==> src/rtl/fifo_inst_sequencer.sv <==
// fifo_inst_sequencer
// Arbitrates host write and read requests into one {WE, RE, DI} instruction
// per cycle for a single-port FIFO. Tracks committed occupancy and reads that
// have been issued but not yet answered, so it never overfills or underflows
// the FIFO and never exceeds the allowed number of outstanding reads.
module fifo_inst_sequencer #(
    parameter int DEPTH    = 16,
    parameter int MAX_PEND = 4,
    parameter int CNT_W    = $clog2(DEPTH + 1)
) (
    input  logic             clk,
    input  logic             rst,
    input  logic             wr_valid,
    input  logic [31:0]      wr_data,
    output logic             wr_ready,
    input  logic             rd_valid,
    output logic             rd_ready,
    output logic [33:0]      inst,
    input  logic             read_valid,
    output logic [CNT_W-1:0] count,
    output logic             full,
    output logic             empty,
    output logic [2:0]       pend,
    output logic             err
);

    localparam logic [CNT_W-1:0] DEPTH_C    = CNT_W'(DEPTH);
    localparam logic [CNT_W-1:0] CNT_ONE    = CNT_W'(1);
    localparam logic [CNT_W-1:0] CNT_ZERO   = {CNT_W{1'b0}};
    localparam logic [2:0]       MAX_PEND_C = 3'(MAX_PEND);

    logic [33:0]      inst_q,  inst_d;
    logic [CNT_W-1:0] count_q, count_d;
    logic [2:0]       pend_q,  pend_d;
    logic             err_q,   err_d;
    logic             prio_q,  prio_d;

    logic wr_elig_s;
    logic rd_elig_s;
    logic wr_acc_s;
    logic rd_acc_s;
    logic rv_dec_s;
    logic contested_s;

    assign inst  = inst_q;
    assign count = count_q;
    assign pend  = pend_q;
    assign err   = err_q;
    assign full  = (count_q == DEPTH_C);
    assign empty = (count_q == CNT_ZERO);

    // Eligibility, arbitration, readies and next-state for every register
    always_comb begin
        wr_elig_s   = (count_q != DEPTH_C);
        rd_elig_s   = (count_q != CNT_ZERO) && (pend_q < MAX_PEND_C);
        // The loser of a contested cycle is held off by the priority bit; the
        // winner's ready never depends on its own valid.
        wr_ready    = wr_elig_s && !(rd_valid && rd_elig_s && prio_q);
        rd_ready    = rd_elig_s && !(wr_valid && wr_elig_s && !prio_q);
        wr_acc_s    = wr_valid && wr_ready;
        rd_acc_s    = rd_valid && rd_ready;
        contested_s = wr_valid && wr_elig_s && rd_valid && rd_elig_s;
        rv_dec_s    = read_valid && (pend_q != 3'd0);

        prio_d = contested_s ? !prio_q : prio_q;

        if (wr_acc_s) begin
            inst_d = {1'b1, 1'b0, wr_data};
        end else if (rd_acc_s) begin
            inst_d = {1'b0, 1'b1, 32'h0000_0000};
        end else begin
            inst_d = 34'h0_0000_0000;
        end

        // Handshakes are mutually exclusive, so at most one step per edge
        if (wr_acc_s) begin
            count_d = count_q + CNT_ONE;
        end else if (rd_acc_s) begin
            count_d = count_q - CNT_ONE;
        end else begin
            count_d = count_q;
        end

        // A new read and a retiring read in the same cycle cancel out
        if (rd_acc_s && !rv_dec_s) begin
            pend_d = pend_q + 3'd1;
        end else if (!rd_acc_s && rv_dec_s) begin
            pend_d = pend_q - 3'd1;
        end else begin
            pend_d = pend_q;
        end

        // A response with nothing outstanding is a protocol violation by the FIFO
        err_d = err_q || (read_valid && (pend_q == 3'd0) && !rd_acc_s);
    end

    // State registers with synchronous reset that overrides any handshake
    always_ff @(posedge clk) begin
        if (rst) begin
            inst_q  <= 34'h0_0000_0000;
            count_q <= CNT_ZERO;
            pend_q  <= 3'd0;
            err_q   <= 1'b0;
            prio_q  <= 1'b0;
        end else begin
            inst_q  <= inst_d;
            count_q <= count_d;
            pend_q  <= pend_d;
            err_q   <= err_d;
            prio_q  <= prio_d;
        end
    end

endmodule

==> config.mk <==
export PLATFORM = asap7
export DESIGN_NAME = fifo_inst_sequencer
export DESIGN_NICKNAME = d
export VERILOG_FILES = /design/src/rtl/fifo_inst_sequencer.sv
export SDC_FILE = /design/constraint.sdc
export NUM_CORES = 1
export LEC_CHECK = 0
export ABC_AREA = 1
export BUFFER_PORTS_ARGS = -buffer_cell BUFx3_ASAP7_75t_R
export CORE_UTILIZATION = 52
export CORNER = TC
export CTS_CLUSTER_DIAMETER = 20
export DETAILED_ROUTE_END_ITERATION = 8
export PLACE_DENSITY = 0.87
export SYNTH_ARGS = -nofsm -noshare
export SYNTH_HDL_FRONTEND = slang
export SYNTH_SLANG_ARGS = --single-unit
==> constraint.sdc <==
# times in ps, capacitances in fF
create_clock -name clk -period 570 [get_ports clk]
set_clock_uncertainty 20 [all_clocks]
set_input_delay 57 -clock clk [delete_from_list [all_inputs] [get_ports clk]]
set_output_delay 57 -clock clk [all_outputs]
set_load 2 [all_outputs]
==> reports/metrics.cfg, run 1 <==
[routing]
drcViolationCount=0
dr.first_iter.drc_count=37
vias=1878
viasPerCell=5.12
first_pass_iters=2
detail_route.wirelength_um=518
antenna_left=0
wl_per_cell_um=1.41

[critical_path]
reg2reg_to=count[3]
startpoint=count[2]
worst_ep_required_time_ps=598
cp-start-kind=flop
critPathTopFamily=simple AND/OR/NAND/NOR gates
cp_num_buf_inv=1
crit_cells=12
critPathMaxStageDelay_ps=83
timing.critical_path.mode_cell=OAI21x1
crit_chain=NAND2x2, NOR2x2, AOI21x1, NAND2x2, OAI21x1, FAx1, FAx1, INVx1, OAI21x1, OAI21x1, AND2x2, NOR2x1
end_kind=flop
critPathCapture=count[3]
crit_type=flop to flop
r2r_start=count[2]
critPathSlowestCell=DFFHQNx1
r2r_cells=12
ff2ff_setup_slack_ps=161
arrival_ps=437
cp_max_fo=6

[sta]
fin_crit_ps=409
final.setup.tns_ps=0
slew_viol_final=0
setup_viol=0
worst_slew_pin_slew_ps=106
finalHoldViolCount=0
fin_crit_sh_pct=71.7
hold_slack_ps=8.81
slew-limit-headroom_pct=67.0
max_freq_mhz=2450
rsz0062_at_grt=no

[floorplanning]
die_h_um=8.99
dieArea_um2=80.8
ios=84
row_count=25
coreArea_um2=46.7
floorplan.initialDensity_pct=54.4
die_w_um=8.99

[global_route]
grt_max_degree=34
use_m4_pct=3.62
grt_util_m2_pct=14.3
busiest_layer=M3
grt.overflow.total=0
grt_pass1_vias=1991
m3_usage_pct=18.9
track_usage_pct=8.49
grt_pass1_wl_um=841

[power]
ir_worst_vdd_mv=2.05
power.leakage_uw=0.0343
power_density_nw_per_um2=8020

[synthesis]
ys_warn_count=1
yosys-top-cells-area=DFFHQNx1 51%, AND2x2 13%, INVx1 9.3%
netlist_instances=198
yosys.area.top_type=DFFHQNx1
ys_seq_area_share_pct=50.5
yosys_register_bits=44
syn-cell-area_um2=25.4
synth_nets=237
synth_top_area_share_pct=50.5
synthArstFlopShare_pct=0
synth_cell_types=22
synth.avg_cell_area_um2=0.128
synthFlopType=DFFHQNx1

[cts]
cts_tree=done
cts_root_buf=BUFx2
clkSinkCount=44
clkSlewWorstSetupHoldPaths_ps=42
postCtsSetupBuffers=0
numCtsBuffers=5
htreeDepth=2
clock_latency_ps=56
cts_resized=0
cts_buffer_depth=2

[run]
drv_cap=0

[final_layout]
nFillCells=230
syn_to_final_growth_pct=44.7
n_antenna_cell=0
nets=355
drive_gt1_share_pct=54.9

[placed_design]
dp_hpwl_um=375
gp_congestion=0.513
io_buffers=83

[hold_path]
hp-class=primary input to flop

[outcome]
outcome=complete, no violations

-- final cells by class --
cell class                      count  area [µm²]  area share [%]
Sequential cell                    44        12.8            34.9
Multi-Input combinational cell     93        9.65            26.3
Timing Repair Buffer              116        9.67            26.3
Tap cell                           50        1.46            3.97
Inverter                           56        2.48            6.75
Clock inverter                      2       0.175           0.476
Clock buffer                        6       0.481            1.31
-- worst min-delay path by stage --
| stage | start | to | slack (ps) | cells past startpoint |
|---|---|---|---|---|
| 2_1_floorplan | err | err | 32 | 1 |
| 3_3_place_gp | err | err | 34 | 1 |
| 3_5_place_dp | err | err | 34 | 1 |
| 4_1_cts | wr_data[16] | inst[16] | 7 | 3 |
| 5_1_grt | wr_data[20] | inst[20] | 5 | 3 |
| 6_report | wr_data[31] | inst[31] | 9 | 3 |
-- per-stage QoR --
stage          util [%]  std cells  cell area, µm²  power [µW]  setup WS [ps]
2_1_floorplan         -        198            25.4         217            180
3_3_place_gp       72.2        326            33.7         250            169
3_5_place_dp       72.2        326            33.7         251            161
4_1_cts            78.8        367            36.7         296            160
5_1_grt            78.8        367            36.7         305            144
6_report           78.8        367            36.7         295            161
-- worst min-delay path, delay by kind of cell --
kind          cells  cell delay (ps)
buf+inv           2               30
simple gates      1               18
-- power breakdown --
part	internal (µW)	leakage [µW]	total, µW	switching (µW)
registers	111	0.00986	122	10.9
logic	60.1	0.0237	128	67.8
clock network	14.1	0.000682	44.4	30.4
total	185	0.0343	295	109
-- repair_timing --
action	in CTS	in global routing
setup endpoints to repair	0	0
hold endpoints to repair	36	0
hold buffers	33	0
-- cells in the final DEF (no fill, tap or decap), types with 3 or more instances in the layout --
cell type | Yosys | layout
OAI21x1 | 9 | 9
AOI21x1 | 8 | 8
BUFx3 | 2 | 83
AOI211x1 | 3 | 3
BUFx2 | 2 | 38
AND2x2 | 38 | 38
NOR2x1 | 8 | 8
INVx1 | 54 | 54
DFFHQNx1 | 44 | 44
NAND2x1 | 7 | 7
OA21x2 | 5 | 5
-- routing by layer --
layer  part of all wire, %  wire (µm)
M2                      32        168
M6                       0          0
M3                      50        260
M5                     7.3         38
M4                     9.7         50
M7                       0          0
-- logic make-up after synthesis --
group	synth area share (%)
fa+ha+maj	1.61
compound gates	12.2
buf+inv	11.5
flops	50.5
simple gates	24.2
-- synth_stat cells (all sizes together), types with 2 or more instances --
library cell	n
NOR2	10
OR3	2
NAND2	9
OAI21	9
AND2	38
OA21	5
AND3	2
AOI21	8
FA	2
AOI211	3
INV	56
BUF	5
DFFHQN	44
NAND3	2
-- sequential cells by signal (all words and copies together) (netlist names) --
name    cells
err         1
pend        3
count       5
prio_q      1
inst       34
Power figures use the tool's default switching activity.
==> inputs of run 2 (changes only) <==
- CORE_UTILIZATION: 52 -> 49
- PLACE_DENSITY: 0.87 -> 0.83
- clock period: 570 -> 425 ps (I/O delays scaled with it)
==> reports/metrics.cfg, run 2 (synthesis gave the netlist of run 1 again) <==
[floorplanning]
dieArea_um2=84.6  ; was 80.8 µm²
die_w_um=9.20  ; was 8.99 µm
floorplan.initialDensity_pct=50.8  ; was 54.4%
ios=84  ; unchanged
row_count=26  ; was 25
die_h_um=9.20  ; was 8.99 µm
coreArea_um2=50.0  ; was 46.7 µm²

[routing]
drcViolationCount=0  ; unchanged
viasPerCell=5.05  ; was 5.12
detail_route.wirelength_um=582  ; was 518 µm
m2_length_um=195  ; was 168 µm
antenna_left=0  ; unchanged
wl_per_cell_um=1.44  ; was 1.41 µm
m3_length_um=297  ; was 260 µm
wl_m4_um=49  ; was 50 µm
dr.first_iter.drc_count=7  ; was 37
vias=2044  ; was 1878
first_pass_iters=2  ; unchanged

[final_layout]
final_cell_mix=84 x BUFx3, 73 x BUFx2, 54 x INVx1  ; was 83 x BUFx3, 54 x INVx1, 44 x DFFHQNx1
nets=391  ; was 355
nFillCells=256  ; was 230
n_antenna_cell=0  ; unchanged
largest_reg_flops=34  ; unchanged
stdcell_count=405  ; was 367
syn_to_final_growth_pct=56.6  ; was 44.7%
final_common_cell=BUFx3  ; unchanged
drive_gt1_share_pct=59.5  ; was 54.9%

[placed_design]
gp_congestion=0.523  ; was 0.513
placed_cells=329  ; was 326
io_buffers=83  ; unchanged
dp_hpwl_um=364  ; was 375 µm

[critical_path]
crit_type=flop to flop  ; unchanged
cp_max_fo=6  ; unchanged
worst_ep_required_time_ps=449  ; was 598 ps
r2r_cells=12  ; unchanged
cp-start-kind=flop  ; unchanged
r2r_start=count[2]  ; unchanged
reg2reg_to=count[3]  ; unchanged
ff2ff_setup_slack_ps=32  ; was 161 ps
arrival_ps=417  ; was 437 ps
end_kind=flop  ; unchanged

[sta]
setup_viol=0  ; unchanged
slew-limit-headroom_pct=63.0  ; was 67.0%
fin_crit_sh_pct=92.4  ; was 71.7%
worst_slew_pin_slew_ps=118  ; was 106 ps
slew_viol_final=0  ; unchanged
fin_crit_ps=393  ; was 409 ps
max_freq_mhz=2550  ; was 2450 MHz
finalHoldViolCount=0  ; unchanged
hold_slack_ps=1.48  ; was 8.81 ps
final.setup.tns_ps=0  ; unchanged
rsz0062_at_grt=no  ; unchanged

[cts]
cts_tree=done  ; unchanged
numCtsBuffers=5  ; unchanged
htreeDepth=2  ; unchanged
clkSlewWorstSetupHoldPaths_ps=44  ; was 42 ps
cts_buffer_depth=2  ; unchanged
cts_root_buf=BUFx2  ; unchanged
clkSinkCount=44  ; unchanged
postCtsSetupBuffers=0  ; unchanged
clock_latency_ps=58  ; was 56 ps

[global_route]
track_usage_pct=8.88  ; was 8.49%
grt_max_degree=34  ; unchanged
grt_pass1_wl_um=939  ; was 841 µm
grt_pass1_vias=2172  ; was 1991
grt.overflow.total=0  ; unchanged

[run]
drv_cap=0  ; unchanged

[outcome]
outcome=complete, no violations  ; unchanged

[hold_path]
hp-class=primary input to flop  ; unchanged
hold_depth=3  ; unchanged
min_from=rd_valid  ; was wr_data[31]
hold_path_end=prio_q  ; was inst[31]

[power]
power_density_nw_per_um2=10700  ; was 8020 nW/µm²
ir_worst_vdd_mv=3.02  ; was 2.05 mV
power.leakage_uw=0.0374  ; was 0.0343 µW

[run 2: cell count changes in the layout (fill, tap and decap cells not counted), sizes merged]
| cell | delta |
|---|---|
| BUF | +36 |
[run 2: critical path, cell delays in order (launching register included)]
cell      delay, ps
DFFHQNx1         84
NAND2x2          26
NOR2x2           20
AOI21x1          23
NAND2x2          23
OAI21x1          23
FAx1             38
FAx1             32
INVx1            23
OAI21x1          13
OAI21x1          17
AND2x2           23
NOR2x1           11
[run 2: per-stage QoR]
stage	util (%)	worst slack, ps	power (µW)	instance area [µm²]
detailed placement	67.6	38.3	338	33.8
global placement	67.6	49.8	336	33.8
finish	79.5	32.3	425	39.8
CTS	79.3	31.9	427	39.7
floorplan	-	35.3	291	25.4
global route	79.5	13.2	440	39.8
[run 2: where the power goes]
group | internal (µW) | switching (µW) | total (µW)
combinational | 85.9 | 93.2 | 179
clock | 38.0 | 43.7 | 81.7
sequential | 149 | 14.8 | 164
total | 273 | 152 | 425
[run 2: layout make-up]
class,count,area (µm²),area share [%]
Tap cell,52,1.52,3.81
Timing Repair Buffer,152,12.3,30.9
Multi-Input combinational cell,93,9.65,24.3
Sequential cell,44,12.8,32.3
Clock inverter,2,0.190,0.477
Clock buffer,6,0.802,2.02
Inverter,56,2.48,6.23
[run 2: how the worst max path moves through the flow]
stage	from	end	depth (start not counted)
final	count[2]	count[3]	12
after global routing	count[2]	count[3]	12
after CTS	count[2]	count[3]	12
after detailed placement	count[2]	count[3]	12
after global placement	count[2]	count[3]	12
after floorplan	count[2]	count[3]	12
[run 2: routing by layer]
metal,global-route usage (%),vias to the layer above,part of all wire [%]
M6,0,0,0
M1,-,873,-
M7,0,-,0
M2,15.5,1003,34
M3,19.4,121,51
M5,5.02,0,6.9
M4,3.23,47,8.4
[run 2: repair_timing]
action | 4_1_cts | 5_1_grt
hold buffers | 67 | 1
resized for setup | 0 | 0
hold endpoints to repair | 37 | 1
==> inputs of run 3 (changes only) <==
- clock period: 425 -> 390 ps (I/O delays scaled with it)
==> reports/metrics.cfg, run 3 (synthesis gave the netlist of run 1 again) <==
[outcome]
outcome=complete, no violations  ; unchanged

[cts]
cts_tree=done  ; unchanged
cts_resized=0  ; unchanged
cts_buffer_depth=2  ; unchanged
clkSinkCount=44  ; unchanged
clock_latency_ps=54  ; was 58 ps
postCtsSetupBuffers=0  ; unchanged
htreeDepth=2  ; unchanged
cts_root_buf=BUFx2  ; unchanged
clkSlewWorstSetupHoldPaths_ps=39  ; was 44 ps
numCtsBuffers=5  ; unchanged

[critical_path]
crit_type=flop to flop  ; unchanged
arrival_ps=376  ; was 417 ps
worst_ep_required_time_ps=413  ; was 449 ps
end_kind=flop  ; unchanged
cp_max_fo=5  ; was 6
cp-start-kind=flop  ; unchanged

[floorplanning]
die_h_um=9.20  ; unchanged
floorplan.initialDensity_pct=50.8  ; unchanged
die_w_um=9.20  ; unchanged
row_count=26  ; unchanged
ios=84  ; unchanged
dieArea_um2=84.6  ; unchanged
coreArea_um2=50.0  ; unchanged

[routing]
drcViolationCount=0  ; unchanged
wl_per_cell_um=1.35  ; was 1.44 µm
detail_route.wirelength_um=551  ; was 582 µm
antenna_left=0  ; unchanged
viasPerCell=5.11  ; was 5.05
vias=2084  ; was 2044
dr.first_iter.drc_count=39  ; was 7
first_pass_iters=3  ; was 2

[global_route]
track_usage_pct=8.62  ; was 8.88%
grt.overflow.total=0  ; unchanged
grt_max_degree=34  ; unchanged
grt_pass1_wl_um=938  ; was 939 µm
grt_pass1_vias=2142  ; was 2172

[sta]
hold_slack_ps=8.50  ; was 1.48 ps
slew_viol_final=0  ; unchanged
setup_viol=0  ; unchanged
final.setup.tns_ps=0  ; unchanged
fin_crit_ps=353  ; was 393 ps
rsz0062_at_grt=no  ; unchanged
slew-limit-headroom_pct=66.8  ; was 63.0%
worst_slew_pin_slew_ps=106  ; was 118 ps
fin_crit_sh_pct=90.5  ; was 92.4%
finalHoldViolCount=0  ; unchanged
max_freq_mhz=2830  ; was 2550 MHz

[final_layout]
nets=394  ; was 391
drive_gt1_share_pct=59.8  ; was 59.5%
final_common_cell=BUFx3  ; unchanged
n_antenna_cell=0  ; unchanged
syn_to_final_growth_pct=57.6  ; was 56.6%
final_cell_mix=87 x BUFx3, 74 x BUFx2, 54 x INVx1  ; was 84 x BUFx3, 73 x BUFx2, 54 x INVx1
largest_reg_flops=34  ; unchanged
seq_area_um2=12.8  ; unchanged
finish.instance_area_um2=40.0  ; was 39.8 µm²
nFillCells=218  ; was 256
multi_input_area_um2=9.65  ; unchanged

[power]
seqPwrFrac_pct=37.5  ; was 38.6%
ir_worst_vdd_mv=2.84  ; was 3.02 mV
switchingPower_uw=161  ; was 152 µW
power.internal_uw=307  ; was 273 µW
clkPwrFrac_pct=18.8  ; was 19.2%
share_comb_of_total_power_pct=43.8  ; was 42.2%
finalPower_uw=468  ; was 425 µW
power_density_nw_per_um2=11700  ; was 10700 nW/µm²
power.leakage_uw=0.0378  ; was 0.0374 µW
p_sw_share_pct=34.5  ; was 35.7%

[placed_design]
dp_hpwl_um=374  ; was 364 µm
placed_cell_area_um2=34.1  ; was 33.8 µm²
gp_congestion=0.524  ; was 0.523
io_buffers=83  ; unchanged

[run]
drv_cap=0  ; unchanged

[hold_path]
hp-class=primary input to flop  ; unchanged

==> run 3: changes by cell type in the layout (fill, tap and decap cells not counted) <==
| cell | change |
|---|---|
| BUFx4f | +1 |
| BUFx3 | +3 |
| INVx6 | -1 |
| INVx3 | -1 |
| BUFx2 | +1 |
==> run 3: worst max-delay path, cell delays in order, from the launching register on <==
cell and delay (ps):
DFFHQNx1 67, NAND2x1 27, NOR2x2 20, AOI21x1 32, OAI21x1 25, FAx1 42
AND3x1 32, INVx1 10, AOI211x1 24, NOR3x1 26, NOR2x1 14
==> run 3: final cells by class <==
class | count | area share (%)
sequential | 44 | 32.0
timing repair buffer | 155 | 31.4
multi-input combinational | 93 | 24.1
inverter | 56 | 6.19
tap | 52 | 3.79
clock buffer | 8 | 2.48
==> run 3: metrics by stage <==
| step | utilization (%) | setup slack (ps) | cells |
|---|---|---|---|
| 2_1_floorplan | - | 0.262 | 198 |
| 3_3_place_gp | 68.1 | 44.3 | 332 |
| 3_5_place_dp | 68.1 | 36.1 | 332 |
| 4_1_cts | 79.9 | 34.6 | 407 |
| 5_1_grt | 80.0 | 16.2 | 408 |
| 6_report | 80.0 | 36.9 | 408 |
==> run 3: what timing repair did <==
item | 4_1_cts | 5_1_grt
setup endpoints to repair | 0 | 0
hold buffers | 67 | 1
endpoints found under the hold margin | 37 | 1
==> run 3: layer usage <==
layer,GRT usage (%),vias to the layer above,wire [µm]
M1,-,878,-
M4,3.38,46,43
M7,0,-,0
M2,16.8,1036,199
M3,17.7,124,272
M6,0,0,0
M5,4.17,0,35
==> run 3: power by group through the flow <==
stage / clock, µW / combinational [µW] / sequential [µW]
finish: 87.7 / 205 / 175
floorplan: 0 / 135 / 182
detailed placement: 0 / 192 / 181
global placement: 0 / 191 / 181
CTS: 89.2 / 205 / 175
global route: 93.3 / 214 / 176
==> run 3: worst paths after layout <==
path,startpoint,endpoint,slack [ps],depth (start not counted)
worst min-delay path,rd_valid,inst[32],9,4
worst max-delay path,count[0],count[4],37,10
worst min register to register,count[1],count[1],50,2
worst max register to register,count[0],count[4],37,10
